==> config.mk <==
export PLATFORM = asap7
export DESIGN_NAME = text_console_ctrl
export DESIGN_NICKNAME = d
export VERILOG_FILES = /design/src/rtl/text_console_ctrl.sv
export SDC_FILE = /design/constraint.sdc
export NUM_CORES = 1
export LEC_CHECK = 0
export BUFFER_PORTS_ARGS = -buffer_cell BUFx2_ASAP7_75t_R
export CELL_PAD_IN_SITES_DETAIL_PLACEMENT = 1
export CELL_PAD_IN_SITES_GLOBAL_PLACEMENT = 1
export CORE_ASPECT_RATIO = 0.75
export CORE_MARGIN = 1
export CORE_UTILIZATION = 40
export CORNER = WC
export CTS_BUF_LIST = BUFx16f_ASAP7_75t_R
export DETAILED_ROUTE_END_ITERATION = 6
export PLACE_DENSITY = 0.83
export REMOVE_ABC_BUFFERS = 1
export SKIP_LAST_GASP = 1
export SLEW_MARGIN = 10
export SYNTH_ARGS = -nofsm -noshare
export SYNTH_HDL_FRONTEND = slang
export SYNTH_SLANG_ARGS = --single-unit
==> constraint.sdc <==
# times in ps, capacitances in fF
create_clock -name clk -period 3360 [get_ports clk]
set_input_delay 672 -clock clk [delete_from_list [all_inputs] [get_ports clk]]
set_output_delay 672 -clock clk [all_outputs]
set_load 3 [all_outputs]
==> src/rtl/text_console_ctrl.sv <==
// ---------------------------------------------------------------------------
// text_console_ctrl
//
// Write-side sequencer for the text-console dual-port video RAM. Accepts a
// byte stream (valid/ready), interprets printable and control codes, and
// drives the RAM write port. Tracks the cursor, wraps lines, clears the
// screen, handles backspace, and scrolls in hardware: instead of moving RAM
// contents, the physical row shown as screen row 0 (top_row) advances and
// only the newly exposed bottom row is blanked.
//
// Ports
//   clk         clock for the whole block
//   resetn      asynchronous reset, active low
//   char_in     character or control code
//   char_valid  char_in is valid
//   char_ready  block can accept (transfer on valid && ready)
//   wr_data     RAM write data
//   wr_en       RAM write enable (at most one write per cycle)
//   wr_addr     RAM write address = phys_row*COLS + col
//   top_row     physical RAM row displayed as screen row 0
//   cursor_col  logical cursor column
//   cursor_row  logical cursor row (0 = top of screen)
//   busy        high while clearing or scrolling
//
// Every output is a register. A write caused by an accepted byte shows up
// on wr_* in the cycle after the accept and lasts one cycle.
// ---------------------------------------------------------------------------
module text_console_ctrl #(
  parameter int                    COLS           = 40,
  parameter int                    ROWS           = 30,
  parameter int                    ADDR_WIDTH     = $clog2(ROWS*COLS),
  parameter int                    DATA_WIDTH     = 8,
  parameter logic [DATA_WIDTH-1:0] SPACE_CHAR     = DATA_WIDTH'(8'h20),
  parameter bit                    CLEAR_ON_RESET = 1'b1
) (
  input  logic                      clk,
  input  logic                      resetn,
  input  logic [DATA_WIDTH-1:0]     char_in,
  input  logic                      char_valid,
  output logic                      char_ready,
  output logic [DATA_WIDTH-1:0]     wr_data,
  output logic                      wr_en,
  output logic [ADDR_WIDTH-1:0]     wr_addr,
  output logic [$clog2(ROWS)-1:0]   top_row,
  output logic [$clog2(COLS)-1:0]   cursor_col,
  output logic [$clog2(ROWS)-1:0]   cursor_row,
  output logic                      busy
);

  localparam int COL_W = $clog2(COLS);
  localparam int ROW_W = $clog2(ROWS);
  localparam int TOTAL = ROWS * COLS;
  // One extra count beyond the last address marks "sequence finished".
  localparam int CNT_W = $clog2(TOTAL + 1);

  localparam logic [COL_W-1:0]      LAST_COL  = COL_W'(COLS - 1);
  localparam logic [ROW_W-1:0]      LAST_ROW  = ROW_W'(ROWS - 1);
  localparam logic [ROW_W:0]        ROWS_W    = (ROW_W + 1)'(ROWS);
  localparam logic [ADDR_WIDTH-1:0] COLS_A    = ADDR_WIDTH'(COLS);
  localparam logic [CNT_W-1:0]      CNT_TOTAL = CNT_W'(TOTAL);
  localparam logic [CNT_W-1:0]      CNT_COLS  = CNT_W'(COLS);

  localparam logic [DATA_WIDTH-1:0] C_BS    = DATA_WIDTH'(8'h08);
  localparam logic [DATA_WIDTH-1:0] C_LF    = DATA_WIDTH'(8'h0A);
  localparam logic [DATA_WIDTH-1:0] C_FF    = DATA_WIDTH'(8'h0C);
  localparam logic [DATA_WIDTH-1:0] C_CR    = DATA_WIDTH'(8'h0D);
  localparam logic [DATA_WIDTH-1:0] C_FIRST = DATA_WIDTH'(8'h20);
  localparam logic [DATA_WIDTH-1:0] C_LAST  = DATA_WIDTH'(8'h7E);

  typedef enum logic [1:0] {
    S_IDLE,
    S_CLEAR,
    S_SCROLL
  } state_t;

  localparam state_t RESET_STATE = CLEAR_ON_RESET ? S_CLEAR : S_IDLE;

  state_t                  state, nxt_state;
  logic [CNT_W-1:0]        cnt, nxt_cnt;
  logic [ADDR_WIDTH-1:0]   scroll_base, nxt_scroll_base;
  logic [COL_W-1:0]        nxt_col;
  logic [ROW_W-1:0]        nxt_row, nxt_top;
  logic                    nxt_wr_en;
  logic [DATA_WIDTH-1:0]   nxt_wr_data;
  logic [ADDR_WIDTH-1:0]   nxt_wr_addr;
  logic                    newline;

  // Physical row under the cursor: (top_row + cursor_row) mod ROWS. Both
  // operands are below ROWS, so one conditional subtract is enough.
  logic [ROW_W:0]          row_sum;
  logic [ROW_W-1:0]        phys_row;
  logic [ADDR_WIDTH-1:0]   cur_addr;
  logic [ADDR_WIDTH-1:0]   top_base;

  assign row_sum  = {1'b0, top_row} + {1'b0, cursor_row};
  assign phys_row = (row_sum >= ROWS_W) ? ROW_W'(row_sum - ROWS_W) : row_sum[ROW_W-1:0];
  assign cur_addr = ADDR_WIDTH'(phys_row) * COLS_A + ADDR_WIDTH'(cursor_col);
  // The current top row becomes the new bottom row when the screen scrolls.
  assign top_base = ADDR_WIDTH'(top_row) * COLS_A;

  // NOTE: every signal written here gets a default first, so no path through
  // the block leaves a value unassigned and no latch is inferred.
  always_comb begin
    nxt_state       = state;
    nxt_cnt         = cnt;
    nxt_scroll_base = scroll_base;
    nxt_col         = cursor_col;
    nxt_row         = cursor_row;
    nxt_top         = top_row;
    nxt_wr_en       = 1'b0;
    nxt_wr_data     = wr_data;
    nxt_wr_addr     = wr_addr;
    newline         = 1'b0;

    case (state)
      S_IDLE: begin
        if (char_valid && char_ready) begin
          if (char_in >= C_FIRST && char_in <= C_LAST) begin
            nxt_wr_en   = 1'b1;
            nxt_wr_data = char_in;
            nxt_wr_addr = cur_addr;
            if (cursor_col == LAST_COL) begin
              nxt_col = '0;
              newline = 1'b1;
            end else begin
              nxt_col = cursor_col + 1'b1;
            end
          end else begin
            case (char_in)
              C_LF: newline = 1'b1;
              C_CR: nxt_col = '0;
              C_BS: begin
                // The erased cell is on the cursor's row, one address lower.
                if (cursor_col != '0) begin
                  nxt_col     = cursor_col - 1'b1;
                  nxt_wr_en   = 1'b1;
                  nxt_wr_data = SPACE_CHAR;
                  nxt_wr_addr = cur_addr - 1'b1;
                end
              end
              C_FF: begin
                // First blank is written in the accept cycle so the last one
                // lands while ready is still low.
                nxt_state   = S_CLEAR;
                nxt_col     = '0;
                nxt_row     = '0;
                nxt_top     = '0;
                nxt_wr_en   = 1'b1;
                nxt_wr_data = SPACE_CHAR;
                nxt_wr_addr = '0;
                nxt_cnt     = CNT_W'(1);
              end
              default: ; // other codes are consumed without effect
            endcase
          end
        end
      end

      S_CLEAR: begin
        if (cnt == CNT_TOTAL) begin
          nxt_state = S_IDLE;
          nxt_cnt   = '0;
        end else begin
          nxt_wr_en   = 1'b1;
          nxt_wr_data = SPACE_CHAR;
          nxt_wr_addr = ADDR_WIDTH'(cnt);
          nxt_cnt     = cnt + 1'b1;
        end
      end

      S_SCROLL: begin
        if (cnt == CNT_COLS) begin
          nxt_state = S_IDLE;
          nxt_cnt   = '0;
        end else begin
          nxt_wr_en   = 1'b1;
          nxt_wr_data = SPACE_CHAR;
          nxt_wr_addr = scroll_base + ADDR_WIDTH'(cnt);
          nxt_cnt     = cnt + 1'b1;
        end
      end

      default: nxt_state = S_IDLE;
    endcase

    if (newline) begin
      if (cursor_row != LAST_ROW) begin
        nxt_row = cursor_row + 1'b1;
      end else begin
        nxt_top         = (top_row == LAST_ROW) ? '0 : top_row + 1'b1;
        nxt_scroll_base = top_base;
        nxt_state       = S_SCROLL;
        if (nxt_wr_en) begin
          // The wrapping character owns this cycle's write; blanking starts
          // with the first cell next cycle.
          nxt_cnt = '0;
        end else begin
          nxt_wr_en   = 1'b1;
          nxt_wr_data = SPACE_CHAR;
          nxt_wr_addr = top_base;
          nxt_cnt     = CNT_W'(1);
        end
      end
    end
  end

  // NOTE: sequential state uses non-blocking assignments so every register
  // samples the pre-edge values, independent of statement order.
  always_ff @(posedge clk or negedge resetn) begin
    if (!resetn) begin
      state       <= RESET_STATE;
      cnt         <= '0;
      scroll_base <= '0;
      cursor_col  <= '0;
      cursor_row  <= '0;
      top_row     <= '0;
      wr_en       <= 1'b0;
      wr_data     <= '0;
      wr_addr     <= '0;
      char_ready  <= 1'b0;
      busy        <= 1'b0;
    end else begin
      state       <= nxt_state;
      cnt         <= nxt_cnt;
      scroll_base <= nxt_scroll_base;
      cursor_col  <= nxt_col;
      cursor_row  <= nxt_row;
      top_row     <= nxt_top;
      wr_en       <= nxt_wr_en;
      wr_data     <= nxt_wr_data;
      wr_addr     <= nxt_wr_addr;
      // Registered from the next state so they track the state register.
      char_ready  <= (nxt_state == S_IDLE);
      busy        <= (nxt_state != S_IDLE);
    end
  end

endmodule

**Word-level counts from Yosys, hierarchy flattened**

Index checks and enable logic that the tools add are counted.

- Register bits after elaboration: 59
- Bits in latches: 0
- Bits in writable memories: 0
- Memory bits (read-only): 0
- Input port bits: 11
- Output and inout bits: 38
- Word-level logic and storage cells: 118
- Memories: 0

- $add $sub $neg: 10
- $mul: 2
- Divide/modulo/power cells: 0
- $lt $le $gt $ge: 3
- Eq/ne operators: 12
- Shift-type cells: 0
- Muxes and demuxes: 69
- Bitwise operators: 1
- Reduce and logical (&&, ||, !) cells: 10

Operators with widths:

| kind | number |
|---|---|
| 2-to-1 mux 11 bit | 15 |
| 2-to-1 mux 5 bit | 14 |
| case mux 11 bit (3 select lines) | 2 |
| 2-to-1 mux 8 bit | 8 |
| equality test 8 x 4 -> 1 bit (second input constant) | 4 |
| case mux 8 bit (3 select lines) | 1 |
| case mux 11 bit (2 select lines) | 1 |
| 2-to-1 mux 6 bit | 3 |
| multiplier 5 x 3 -> 8 bit (second input constant) | 2 |
| case mux 8 bit (2 select lines) | 1 |
| 2-to-1 mux 2 bit | 7 |
| 2-to-1 mux 1 bit | 13 |
| case mux 6 bit (2 select lines) | 1 |
| adder 11 x 1 -> 11 bit (second input constant) | 1 |
| adder 11 bit | 1 |
| adder 11 x 6 -> 11 bit | 1 |
| equality test 11 bit (second input constant) | 1 |
| equality test 11 x 6 -> 1 bit (second input constant) | 1 |
| subtractor 11 x 1 -> 11 bit (second input constant) | 1 |
| adder 5 x 1 -> 5 bit (second input constant) | 2 |
| greater-or-equal comparator 8 x 6 -> 1 bit (second input constant) | 1 |
| less-or-equal comparator 8 x 7 -> 1 bit (second input constant) | 1 |
| adder 5 x 5 -> 6 bit | 1 |
| adder 6 x 1 -> 6 bit (second input constant) | 1 |
| 21 further kinds | 23 |

**Depth between registers and ports, before layout**

Gate-level depths: netlist (run 1).

- Depth in word-level cells: 14
- Mapped depth: 21
- Gate-level depth less buffers: 19

**Worst setup path before layout (run 1)**

OpenSTA, ideal clock, no wires.

- Path type: input to register
- From: in char_in[4]
- To: reg cursor_col[5]
- Setup time: 33.3 ps
- Data arrival time: 1,129.4 ps
- Data required time: 3,326.7 ps
- Setup slack: 2,197.3 ps
- Stages: 9
- Path buffers: 1
- Path through: OR4x1 > OR4x1 > OR3x1 > AND3x1 > NOR2x1 > AND5x1 > AO21x1 > AO32x1 > BUFx2

- Cells in the longest elaborated chain, start to end: 4
- Elaborated cells on any way between the ends: 12
- Classes of those cells: order compare: 2; eq/ne: 4; mux: 2; reduce/logical: 4

Ends and longest elaborated chain:

| item | RTL line | text |
|---|---|---|
| start: declaration | 38 | `input logic [DATA_WIDTH-1:0] char_in,` |
| greater-or-equal comparator 8 x 6 -> 1 bit, or another cell as far along | 118 | `if (char_in >= C_FIRST && char_in <= C_LAST) begin` |
| logical AND 1 bit / OR reduction 2 bit (equally long branches) | - |  |
| != test 3 bit (no line), or another cell as far along | - |  |
| AND reduction 4 bit (no line) / 2-to-1 mux 6 bit (equally long branches) | - |  |
| end signal: assignment | 226 | `cursor_col <= nxt_col;` |
| end: declaration | 45 | `output logic [$clog2(COLS)-1:0] cursor_col,` |

Parallel ways exist; a longest one is shown, timed or not.
A chain may end at the register's enable or synchronous reset.

**Worst setup path after layout (run 1)**

- From: reg top_row[1]
- To: reg wr_addr[10]

- Cells in the longest elaborated chain, start to end: 14
- Elaborated cells on any way between the ends: 16
- Classes of those cells: add/sub: 4; mul: 2; order compare: 1; mux: 9

Ends and longest elaborated chain:

| item | RTL line | text |
|---|---|---|
| start: declaration | 44 | `output logic [$clog2(ROWS)-1:0] top_row,` |
| start signal: assignment | 228 | `top_row <= nxt_top;` |
| adder 5 x 5 -> 6 bit | 95 | `assign row_sum = {1'b0, top_row} + {1'b0, cursor_row};` |
| subtractor 5 bit / greater-or-equal comparator 6 x 5 -> 1 bit (equally long branches) | 96 | `assign phys_row = (row_sum >= ROWS_W) ? ROW_W'(row_sum - ROWS_W) : row_sum[ROW_W-1:0];` |
| 2-to-1 mux 5 bit | 96 |  |
| multiplier 5 x 3 -> 8 bit | 97 | `assign cur_addr = ADDR_WIDTH'(phys_row) * COLS_A + ADDR_WIDTH'(cursor_col);` |
| adder 11 x 6 -> 11 bit | 97 |  |
| subtractor 11 x 1 -> 11 bit | 138 | `nxt_wr_addr = cur_addr - 1'b1;` |
| 2-to-1 mux 11 bit | 134 | `if (cursor_col != '0) begin` |
| case mux 11 bit (2 select lines) | 129 | `case (char_in)` |
| 2-to-1 mux 11 bit | 118 |  |
| 2-to-1 mux 11 bit | 117 | `if (char_valid && char_ready) begin` |
| case mux 11 bit (3 select lines) | 115 | `case (state)` |
| 2-to-1 mux 11 bit | 193 | `if (nxt_wr_en) begin` |
| 2-to-1 mux 11 bit | 187 | `if (cursor_row != LAST_ROW) begin` |
| 2-to-1 mux 11 bit * | 186 | `if (newline) begin` |
| named net nxt_wr_addr[10] | 85 | `logic [ADDR_WIDTH-1:0] nxt_wr_addr;` |
| end signal: assignment | 231 | `wr_addr <= nxt_wr_addr;` |
| end: declaration | 43 | `output logic [ADDR_WIDTH-1:0] wr_addr,` |

Mark *: on every way through the listed nets, which the timed path passes. The rest lies on a longest branch.

==> summary.txt, run 1 <==
CP startpoint kind = flop
Layout Skew = 4.837 ps
Commonest cells after routing, fill and taps aside = INVx1, DFFASRHQNx1, TIEHIx1, BUFx2, OA21x2
Via count = 5,847
Ys flop type = DFFASRHQNx1
Core Util, Final = 45.29%
First-pass GRT wire length = 2942 um
Global placer's final weighted congestion = 0.5979
CTS Sinks = 59
CTS clk-pin slew, worst paths = 15 ps
Endpoints failing setup = 0
Crit path top cell by count = FAx1
Worst path arrival time = 1286 ps
Dpl hpwl = 1450 um
CTS Buffer Depth = 2
Final hold vios = 0
Gr usage total = 9.477%
CTS tree = done
Mapped Area = 73.38 um^2
Most common cell after layout, fill and taps aside = INVx1
M3 WL = 891 um
Synth Area per Inst = 0.1254 um^2
DR WL M4 = 247 um
CP Cell Sequence = INVx1 > FAx1 > MAJx2 > MAJx2 > INVx1 > FAx1 > BUFx2 > NOR3x1 > NAND2x1 > AOI21x1 > FAx1 > INVx1 > FAx1 > OR3x1 > OR2x2 > AO21x1 > OR3x1 > AND5x1 > OA33x2
Worst Max-Slew Pin Slew = 236.0 ps
Fraction of layout cells with a size suffix above 1 = 31.49%
Pwr Density = 1185 nW/um^2
Antenna cells = 0
Crit-path leading delay family = adder cells
FF+latch count, synth = 59
CTS resizes = 0
Die Width = 17.64 um
Detailed Route WL = 1891 um
Final Cycle Share = 36.73%
Crit path to = wr_addr[10]
IR drop worst, VDD = 710.2 uV
Largest net degree at the start of global routing = 31
Outcome = complete, no violations
Slew headroom = 26.25%
Post-synthesis sequential area ratio = 30.48%
Post-CTS Setup Repair Bufs = 0
Req. time, crit path = 3412 ps
Fillcell total = 1,223
Detailed router's first-iteration violation count = 114
Final net count = 687
Cell row count = 43
F_max = 810.4 MHz
Die area = 242.2 um^2
H-Tree Depth = 3
Detail Route Antenna Nets = 0
Hold Crit Class = reg -> reg
R2r setup slk = 2126 ps
Max incr delay on CP = 136 ps
Placeable Area = 181.2 um^2
Drt pass-1 iters = 4
Port bufs = 48
Slowest cell on crit path = DFFASRHQNx1
Area delta synth->final = 11.82%
DRC = 0
CP Capture Type = flop
Die height = 13.73 um
Pre-CTS setup slack = 2074 ps
DRT M2 WL = 734 um
Post-Syn Instances = 585
Initial Utilization = 40.50%
Worst-Skew Late Latency = 65 ps
DR vias/cell = 7.734
Beginning of the critical path = top_row[1]
Slew Viols, Final = 0
Hold buffers post-CTS = 0
Minimum clock period = 1234 ps
Clk Tree Root Cell = BUFx16f
Reg2reg end = wr_addr[10]
Levels on crit path = 19
Worst Path Buf+Inv = 4
Number of global-route vias before repair = 5,497
Warning count from the yosys run = 1
Number of buffers created by CTS = 9
RSZ-0062 raised after global routing = no
DR WL/cell = 2.501 um
Crit Path Max Fanout = 9
Crit path kind = reg -> reg
Maxcap violations = 0
GR Overflow Total = 0
Reg2Reg Depth = 19
Yosys cell types = 46
RR Startpoint = top_row[1]
Share of flip-flops with an asynchronous set or reset = 100.0%
P_leak = 898.2 nW
Final WS setup = 2126 ps
Final setup TNS = 0 ps
I/O pin count = 49
final cells by class:
class | count | area (um^2) | share of cell area, %
multi-input cells | 402 | 43.87 | 53.46
clock buffers | 9 | 2.887 | 3.518
tie cells | 59 | 2.581 | 3.145
repair buffers | 52 | 3.805 | 4.638
flip-flops and latches | 59 | 22.37 | 27.26
inverters | 82 | 3.587 | 4.371
clock inverters | 7 | 0.4520 | 0.5508
well taps | 86 | 2.508 | 3.056
sequential cells by signal, summed over array words and instances (netlist names), 2 cells and up:
register / flops
cursor_row: 5
top_row: 5
scroll_base: 8
wr_addr: 11
state: 2
cursor_col: 6
wr_data: 8
cnt: 11
per-layer routing:
metal,global-route usage [%],share of wire [%],vias up
M3,17.87,47,394
M5,1.149,0.90,0
M4,3.699,13,26
M6,0,0,0
M7,0,0,-
M1,-,-,2113
M2,23.76,39,3314
kinds of logic after synthesis:
logic type,synth area share (%)
flops,30.48
compound gates,29.05
xor+xnor,4.649
fa+ha+maj,3.596
other cells,0.05961
buf+inv,9.676
simple gates,22.49
worst min-delay path by stage:
| stage | from | to | slack [ps] | depth (start not counted) |
|---|---|---|---|---|
| 2_1_floorplan | wr_data[7] | wr_data[7] | 92 | 2 |
| 3_3_place_gp | wr_data[7] | wr_data[7] | 106 | 2 |
| 3_5_place_dp | wr_data[7] | wr_data[7] | 107 | 2 |
| 4_1_cts | wr_data[7] | wr_data[7] | 107 | 2 |
| 5_1_grt | wr_data[7] | wr_data[7] | 109 | 2 |
| 6_report | wr_data[7] | wr_data[7] | 105 | 2 |
Yosys cell counts, types with 14 or more instances:
master	instances	area, um^2
INVx1	82	3.587
OR3x1	22	1.925
AND2x2	24	2.100
AO32x1	14	1.633
DFFASRHQNx1	59	22.37
NOR2x1	30	2.624
OA211x2	16	1.866
AND3x1	21	1.837
OAI21x1	20	2.333
OA21x2	44	4.491
AOI21x1	16	1.866
AO21x1	41	3.587
OR2x2	17	1.487
BUFx2	31	2.260
NAND2x1	33	2.887
per-stage QoR:
step	hold slack [ps]	cells	cell area [um^2]	power, mW
6_report	105.0	756	82.06	0.09728
2_1_floorplan	91.63	602	72.40	0.06446
3_3_place_gp	106.3	740	78.72	0.07321
5_1_grt	108.5	756	82.06	0.1008
4_1_cts	106.8	756	82.06	0.09723
3_5_place_dp	106.7	740	78.72	0.07418
tightest hold or removal path: cells and delay by family, from the launching register on:
kind,cells,cell delay (ps)
AND/OR/NAND/NOR,1,29
buffers and inverters,1,10
flip-flops,1,87
report_power, final:
group	internal, mW	total, mW	switching (mW)
registers	0.0186	0.0246	0.00590
logic	0.0228	0.0498	0.0263
clock network	0.0148	0.0229	0.00798
total	0.0562	0.0973	0.0402
Note: power is estimated with default switching activity, not from simulation.
==> run 2, diff against run 1 <==
==> constraint.sdc (replaced) <==
# times in ps, capacitances in fF
create_clock -name clk -period 1145 [get_ports clk]
set_input_delay 229 -clock clk [delete_from_list [all_inputs] [get_ports clk]]
set_output_delay 229 -clock clk [all_outputs]
set_load 3 [all_outputs]
==> run 2 against run 1 <==
Effect of this change: hold slack got worse by 6.5 ps; routed wire length decreased by 1.7%; largest power group unchanged; combinational power increased to 3.0 times the previous value; clock power increased to 2.9 times the previous value; core utilization increased by 0.53 points; setup slack got worse by 2100 ps; critical endpoint is now wr_addr[9].
==> summary.txt, run 2 (same netlist as run 1, synthesis figures left out) <==
Antenna cells = 0 (unchanged)
Fillcell total = 1,220 (-0.25%)
CTS clk-pin slew, worst paths = 15 ps (about the same)
Clock group share of total power = 23.6% (about the same)
Clk Tree Root Cell = BUFx16f
Outcome = complete, no violations
Global placer's final weighted congestion = 0.6094 (+1.9%)
DR WL/cell = 2.416 um (-3.4%)
Worst Path Buf+Inv = 4 (unchanged)
Worst-Skew Late Latency = 66 ps (about the same)
Commonest cells after routing, fill and taps aside = INVx1, BUFx2, DFFASRHQNx1, TIEHIx1, OA21x2
Detail Route Antenna Nets = 0 (unchanged)
Maxcap violations = 0 (unchanged)
Die area = 242.2 um^2 (unchanged)
Pint = 166.7 uW (+200%)
Worst path arrival time = 1156 ps (-130 ps)
CP Capture Type = flop
Worst Max-Slew Pin Slew = 203.4 ps (-32.61 ps)
Final WS setup = 42.11 ps (-2084 ps)
H-Tree Depth = 3 (unchanged)
CTS tree = done
Power share of the sequential group = 24.5% (-0.8 points)
Drt pass-1 iters = 4 (unchanged)
Pwr Density = 3423 nW/um^2 (+190%)
First-pass GRT wire length = 2897 um (-1.5%)
RSZ-0062 raised after global routing = no
Cell row count = 43 (unchanged)
Dpl hpwl = 1423 um (-1.8%)
Pre-CTS setup slack = -32.44 ps (-2107 ps)
Slew headroom = 36.44% (+10 points)
R2r setup slk = 42 ps (-2084 ps)
Detailed router's first-iteration violation count = 165 (+45%)
Slowest cell on crit path = FAx1
IR drop worst, VDD = 1911 uV (+170%)
Port bufs = 48 (unchanged)
Gate power share = 51.9% (+0.7 points)
Hold buffers post-CTS = 0 (unchanged)
Area delta synth->final = 13.13%
Placeable Area = 181.2 um^2 (unchanged)
Crit path top cell by count = FAx1
CP Cell Sequence = INVx1 > FAx1 > MAJx2 > MAJx2 > INVx1 > FAx1 > BUFx3 > BUFx2 > OR3x1 > OAI21x1 > XNOR2x2 > FAx1 > OR3x1 > OR2x2 > AO21x1 > OA211x2 > OR4x1 > AO32x1
P_leak = 919.6 nW (+2.4%)
Crit-path leading delay family = adder cells
Number of global-route vias before repair = 5,425 (-1.3%)
DRC = 0 (unchanged)
Switch Pwr = 116.5 uW (+190%)
CTS Buffer Depth = 2 (unchanged)
Die height = 13.73 um (unchanged)
Gr usage total = 9.352% (-0.12 points)
Crit path kind = reg -> reg
DR vias/cell = 7.709 (-0.33%)
Initial Utilization = 40.50% (unchanged)
Core Util, Final = 45.82% (+0.53 points)
Max incr delay on CP = 137 ps (about the same)
Largest net degree at the start of global routing = 41 (+32%)
Most common cell after layout, fill and taps aside = INVx1
Final net count = 700 (+1.9%)
I/O pin count = 49 (unchanged)
Final setup TNS = 0 ps (unchanged)
F_max = 906.7 MHz (+12%)
Layout Skew = 5.200 ps (+0.3629 ps)
Fraction of layout cells with a size suffix above 1 = 32.80% (+1.3 points)
Slew Viols, Final = 0 (unchanged)
Hold Crit Class = reg -> reg
CP startpoint kind = flop
Minimum clock period = 1103 ps (-131.1 ps)
Die Width = 17.64 um (unchanged)
Via count = 5,928 (+1.4%)
Number of buffers created by CTS = 9 (unchanged)
Detailed Route WL = 1858 um (-1.7%)
GR Overflow Total = 0 (unchanged)
Final hold vios = 0 (unchanged)
Net Sw Frac = 40.99% (-0.30 points)
Endpoints failing setup = 0 (unchanged)
Req. time, crit path = 1198 ps (-2214 ps)
Total Power = 284.1 uW (+190%)
CTS Sinks = 59 (unchanged)
Top Registers = cnt (11), wr_addr (11)
Final Cycle Share = 96.32% (+60 points)
Crit Path Max Fanout = 6 (-3)
-- run 2: cell count changes in the layout (fill, tap and decap cells not counted) --
| cell | before | now |
|---|---|---|
| BUFx2 | 51 | 63 |
| BUFx3 | 1 | 2 |
-- run 2: worst paths after layout --
| path | from | end | cells past startpoint |
|---|---|---|---|
| worst max-delay path | cursor_row[1] | wr_addr[9] | 18 |
| worst max register to register | cursor_row[1] | wr_addr[9] | 18 |
| max in group asynchronous | resetn | state[0] | 2 |
| worst min-delay path | wr_data[7] | wr_data[7] | 2 |
| worst min register to register | wr_data[7] | wr_data[7] | 2 |
| min in group asynchronous | resetn | wr_data[7] | 1 |
-- run 2: cell type report --
type | count | area (um^2) | area share [%]
Clock buffer | 9 | 2.887 | 3.477
Clock inverter | 7 | 0.4520 | 0.5444
Inverter | 82 | 3.587 | 4.320
Multi-Input combinational cell | 402 | 43.87 | 52.85
Sequential cell | 59 | 22.37 | 26.94
Tap cell | 86 | 2.508 | 3.021
Tie cell | 59 | 2.581 | 3.109
Timing Repair Buffer | 65 | 4.768 | 5.743
-- run 2: through the flow --
step           std cells  hold slack [ps]  instance area [um^2]
2_1_floorplan        602            91.63                 72.40
3_3_place_gp         750            98.09                 79.45
3_5_place_dp         750            99.52                 79.45
4_1_cts              769            99.57                 83.02
5_1_grt              769            102.8                 83.02
6_report             769            98.52                 83.02
-- run 2: routing by layer --
| layer | track usage (%) | up-vias | routed length [um] |
|---|---|---|---|
| M2 | 24.59 | 3311 | 730 |
| M4 | 2.647 | 25 | 245 |
| M1 | - | 2140 | - |
| M3 | 17.32 | 452 | 863 |
| M5 | 1.332 | 0 | 19 |
| M7 | 0 | - | 0 |
| M6 | 0 | 0 | 0 |
-- run 2: worst reg2reg max path, stage by stage, from the launching register on --
cell         delay, ps
DFFASRHQNx1         84
INVx1               35
FAx1                63
MAJx2               54
MAJx2               34
INVx1               18
FAx1               118
BUFx3               41
BUFx2               31
OR3x1               56
OAI21x1             35
XNOR2x2             65
FAx1               137
OR3x1               76
OR2x2               49
AO21x1              40
OA211x2             50
OR4x1               58
AO32x1              46
-- run 2: power groups by stage --
stage / logic, mW / clock network [mW] / registers (mW)
floorplan: 0.120 / 0 / 0.0679
global placement: 0.144 / 0 / 0.0698
detailed placement: 0.146 / 0 / 0.0701
CTS: 0.147 / 0.0678 / 0.0695
global route: 0.155 / 0.0698 / 0.0707
finish: 0.147 / 0.0669 / 0.0698
-- run 2: timing repair --
item	in CTS	in global routing
setup buffers	3	0
resized for setup	0	0
endpoints found under the setup margin	4	0
==> run 3, diff against run 2 <==
--- a/config.mk
+++ b/config.mk
@@ -6,15 +6,15 @@
 export NUM_CORES = 1
 export LEC_CHECK = 0
 export BUFFER_PORTS_ARGS = -buffer_cell BUFx2_ASAP7_75t_R
-export CELL_PAD_IN_SITES_DETAIL_PLACEMENT = 1
-export CELL_PAD_IN_SITES_GLOBAL_PLACEMENT = 1
-export CORE_ASPECT_RATIO = 0.75
+export CELL_PAD_IN_SITES_DETAIL_PLACEMENT = 0
+export CELL_PAD_IN_SITES_GLOBAL_PLACEMENT = 2
+export CORE_ASPECT_RATIO = 1.4
 export CORE_MARGIN = 1
 export CORE_UTILIZATION = 40
 export CORNER = WC
 export CTS_BUF_LIST = BUFx16f_ASAP7_75t_R
 export DETAILED_ROUTE_END_ITERATION = 6
-export PLACE_DENSITY = 0.83
+export PLACE_DENSITY = 0.95
 export REMOVE_ABC_BUFFERS = 1
 export SKIP_LAST_GASP = 1
 export SLEW_MARGIN = 10
==> run 3 against run 2 <==
Effect of this change: flip-flop and latch count unchanged; critical path depth did not move; non-clock buffer count did not move; final area grew 1.1%; clock power about the same; global-route usage decreased by 0.52 points; final cell count rose by 4.2%; setup slack improved by 1.0 ps; combinational power rose by 3%.
==> summary.txt, run 3 (same netlist as run 1, synthesis figures left out) <==
Outcome = complete, no violations
Antenna cells = 0 (unchanged)
Initial Utilization = 40.43% (-0.071 points)
Detailed Route WL = 1748 um (-5.9%)
Max incr delay on CP = 149 ps (+12 ps)
Die Width = 13.45 um (-24%)
Maxcap violations = 0 (unchanged)
Worst-Skew Late Latency = 65 ps (about the same)
Hold buffers post-CTS = 0 (unchanged)
Drt pass-1 iters = 4 (unchanged)
Minimum clock period = 1102 ps (-1.027 ps)
FF/Latch Area = 22.37 um^2 (unchanged)
Dpl cell area = 80.16 um^2 (+0.90%)
Pre-CTS setup slack = 14.08 ps (+46.52 ps)
First-pass GRT wire length = 2739 um (-5.5%)
DRC = 0 (unchanged)
Cell row count = 59 (+37%)
Power share of the sequential group = 24.1% (-0.4 points)
Most common cell after layout, fill and taps aside = INVx1
H-Tree Depth = 3 (unchanged)
Final net count = 700 (unchanged)
Die height = 18.03 um (+31%)
Port bufs = 48 (unchanged)
Pwr Density = 3438 nW/um^2 (+0.44%)
Slew Viols, Final = 0 (unchanged)
Number of global-route vias before repair = 5,408 (-0.31%)
Endpoints failing setup = 0 (unchanged)
Crit path kind = reg -> reg
Core Util, Final = 46.25% (+0.43 points)
Placeable Area = 181.5 um^2 (+0.18%)
IR drop worst, VDD = 1079 uV (-44%)
Top Registers = cnt (11), wr_addr (11)
R2r setup slk = 43 ps (about the same)
Detailed router's first-iteration violation count = 137 (-17%)
CP Capture Type = flop
Crit Path Max Fanout = 6 (unchanged)
Gate power share = 52.7% (+0.8 points)
Req. time, crit path = 1197 ps (-2 ps)
Final Non-Filler Cells = 801 (+4.2%)
Clk Tree Root Cell = BUFx16f
CP Cell Sequence = INVx1 > FAx1 > MAJx2 > MAJx2 > INVx1 > FAx1 > BUFx2 > OR3x1 > OAI21x1 > XNOR2x2 > FAx1 > BUFx3 > OR3x1 > OR2x2 > AO21x1 > OR3x1 > AND5x1 > OA33x2
Slowest cell on crit path = FAx1
Post-CTS Setup Repair Bufs = 0 (-3)
CTS resizes = 0 (unchanged)
Die area = 242.4 um^2 (about the same)
CTS Sinks = 59 (unchanged)
I/O pin count = 49 (unchanged)
Area delta synth->final = 14.41%
DR WL/cell = 2.182 um (-9.7%)
Dpl hpwl = 1360 um (-4.5%)
Fillcell total = 974 (-20%)
Final Cycle Share = 96.23% (about the same)
CTS clk-pin slew, worst paths = 15 ps (about the same)
F_max = 907.6 MHz (about the same)
Total Power = 288.6 uW (+1.6%)
CTS Buffer Depth = 2 (unchanged)
Clock group share of total power = 23.2% (-0.4 points)
P_leak = 916.7 nW (-0.32%)
Gr usage total = 8.837% (-0.52 points)
Via count = 5,885 (-0.73%)
Post-route cell area = 83.95 um^2 (+1.1%)
Final hold vios = 0 (unchanged)
Cells on Worst Hold Path = 2 (unchanged)
Reg2reg end = wr_addr[10]
Layout Skew = 4.482 ps (-0.7180 ps)
Multi-input gate area in the final layout = 43.87 um^2 (unchanged)
GR Overflow Total = 0 (unchanged)
Worst hold start = wr_data[7]
Hold Crit Class = reg -> reg
Worst path arrival time = 1154 ps (-3 ps)
Fraction of layout cells with a size suffix above 1 = 32.80% (unchanged)
CTS tree = done
Net Sw Frac = 40.36% (-0.64 points)
Global placer's final weighted congestion = 0.6141 (+0.77%)
Slew headroom = 34.34% (-2.1 points)
Number of buffers created by CTS = 9 (unchanged)
RR Startpoint = top_row[1]
Detail Route Antenna Nets = 0 (unchanged)
Worst Max-Slew Pin Slew = 210.1 ps (+6.730 ps)
CP startpoint kind = flop
Final WS setup = 43.14 ps (+1.027 ps)
Switch Pwr = 116.5 uW (about the same)
DR vias/cell = 7.347 (-4.7%)
Pint = 171.2 uW (+2.7%)
Placed cells = 779 (+3.9%)
Hold path endpoint = wr_data[7]
Commonest cells after routing, fill and taps aside = INVx1, BUFx2, DFFASRHQNx1, TIEHIx1, OA21x2
Reg2Reg Depth = 18 (unchanged)
Largest net degree at the start of global routing = 31 (-24%)
## run 3: cell type report
cell class | count | area share, %
Sequential cell | 59 | 26.64
Multi-Input combinational cell | 402 | 52.26
Tie cell | 59 | 3.074
Timing Repair Buffer | 65 | 5.679
Inverter | 82 | 4.272
Clock inverter | 7 | 0.5384
Tap cell | 118 | 4.099
Clock buffer | 9 | 3.439
## run 3: worst max-delay path by stage
stage	start	slack, ps	to	depth (start not counted)
finish	top_row[1]	43	wr_addr[10]	18
global route	top_row[1]	-2	wr_addr[9]	19
CTS	top_row[1]	8	wr_addr[9]	18
detailed placement	top_row[1]	14	wr_addr[9]	18
global placement	top_row[1]	38	wr_addr[9]	18
floorplan	top_row[1]	-92	wr_addr[9]	18
## run 3: critical path: cells and delay by family (launching register included)
family,cells,cell delay [ps]
xor gates and xnor gates,1,62
and+or+nand+nor,5,253
AOI/OAI and AO/OA,3,130
buffers and inverters,4,163
adders and majority gates,5,393
DFF,1,84
## run 3: power groups by stage
stage                     clock [mW]  sequential (mW)  combinational, mW
after global placement             0           0.0699              0.144
after CTS                     0.0674           0.0693              0.146
after global routing          0.0692           0.0704              0.160
after floorplan                    0           0.0679              0.120
after detailed placement           0           0.0698              0.145
final                         0.0670           0.0696              0.152
## run 3: stage by stage
| stage | TNS [ps] | hold slack (ps) |
|---|---|---|
| 6_report | 0 | 99.95 |
| 4_1_cts | 0 | 101.4 |
| 3_5_place_dp | 0 | 101.4 |
| 3_3_place_gp | 0 | 99.79 |
| 2_1_floorplan | -385.5 | 91.63 |
| 5_1_grt | -2.349 | 106.6 |
## run 3: routing by layer
layer | routed length (um) | GRT usage, %
M6 | 0 | 0
M4 | 103 | 1.206
M7 | 0 | 0
M3 | 995 | 20.64
M5 | 64 | 2.743
M2 | 585 | 17.95
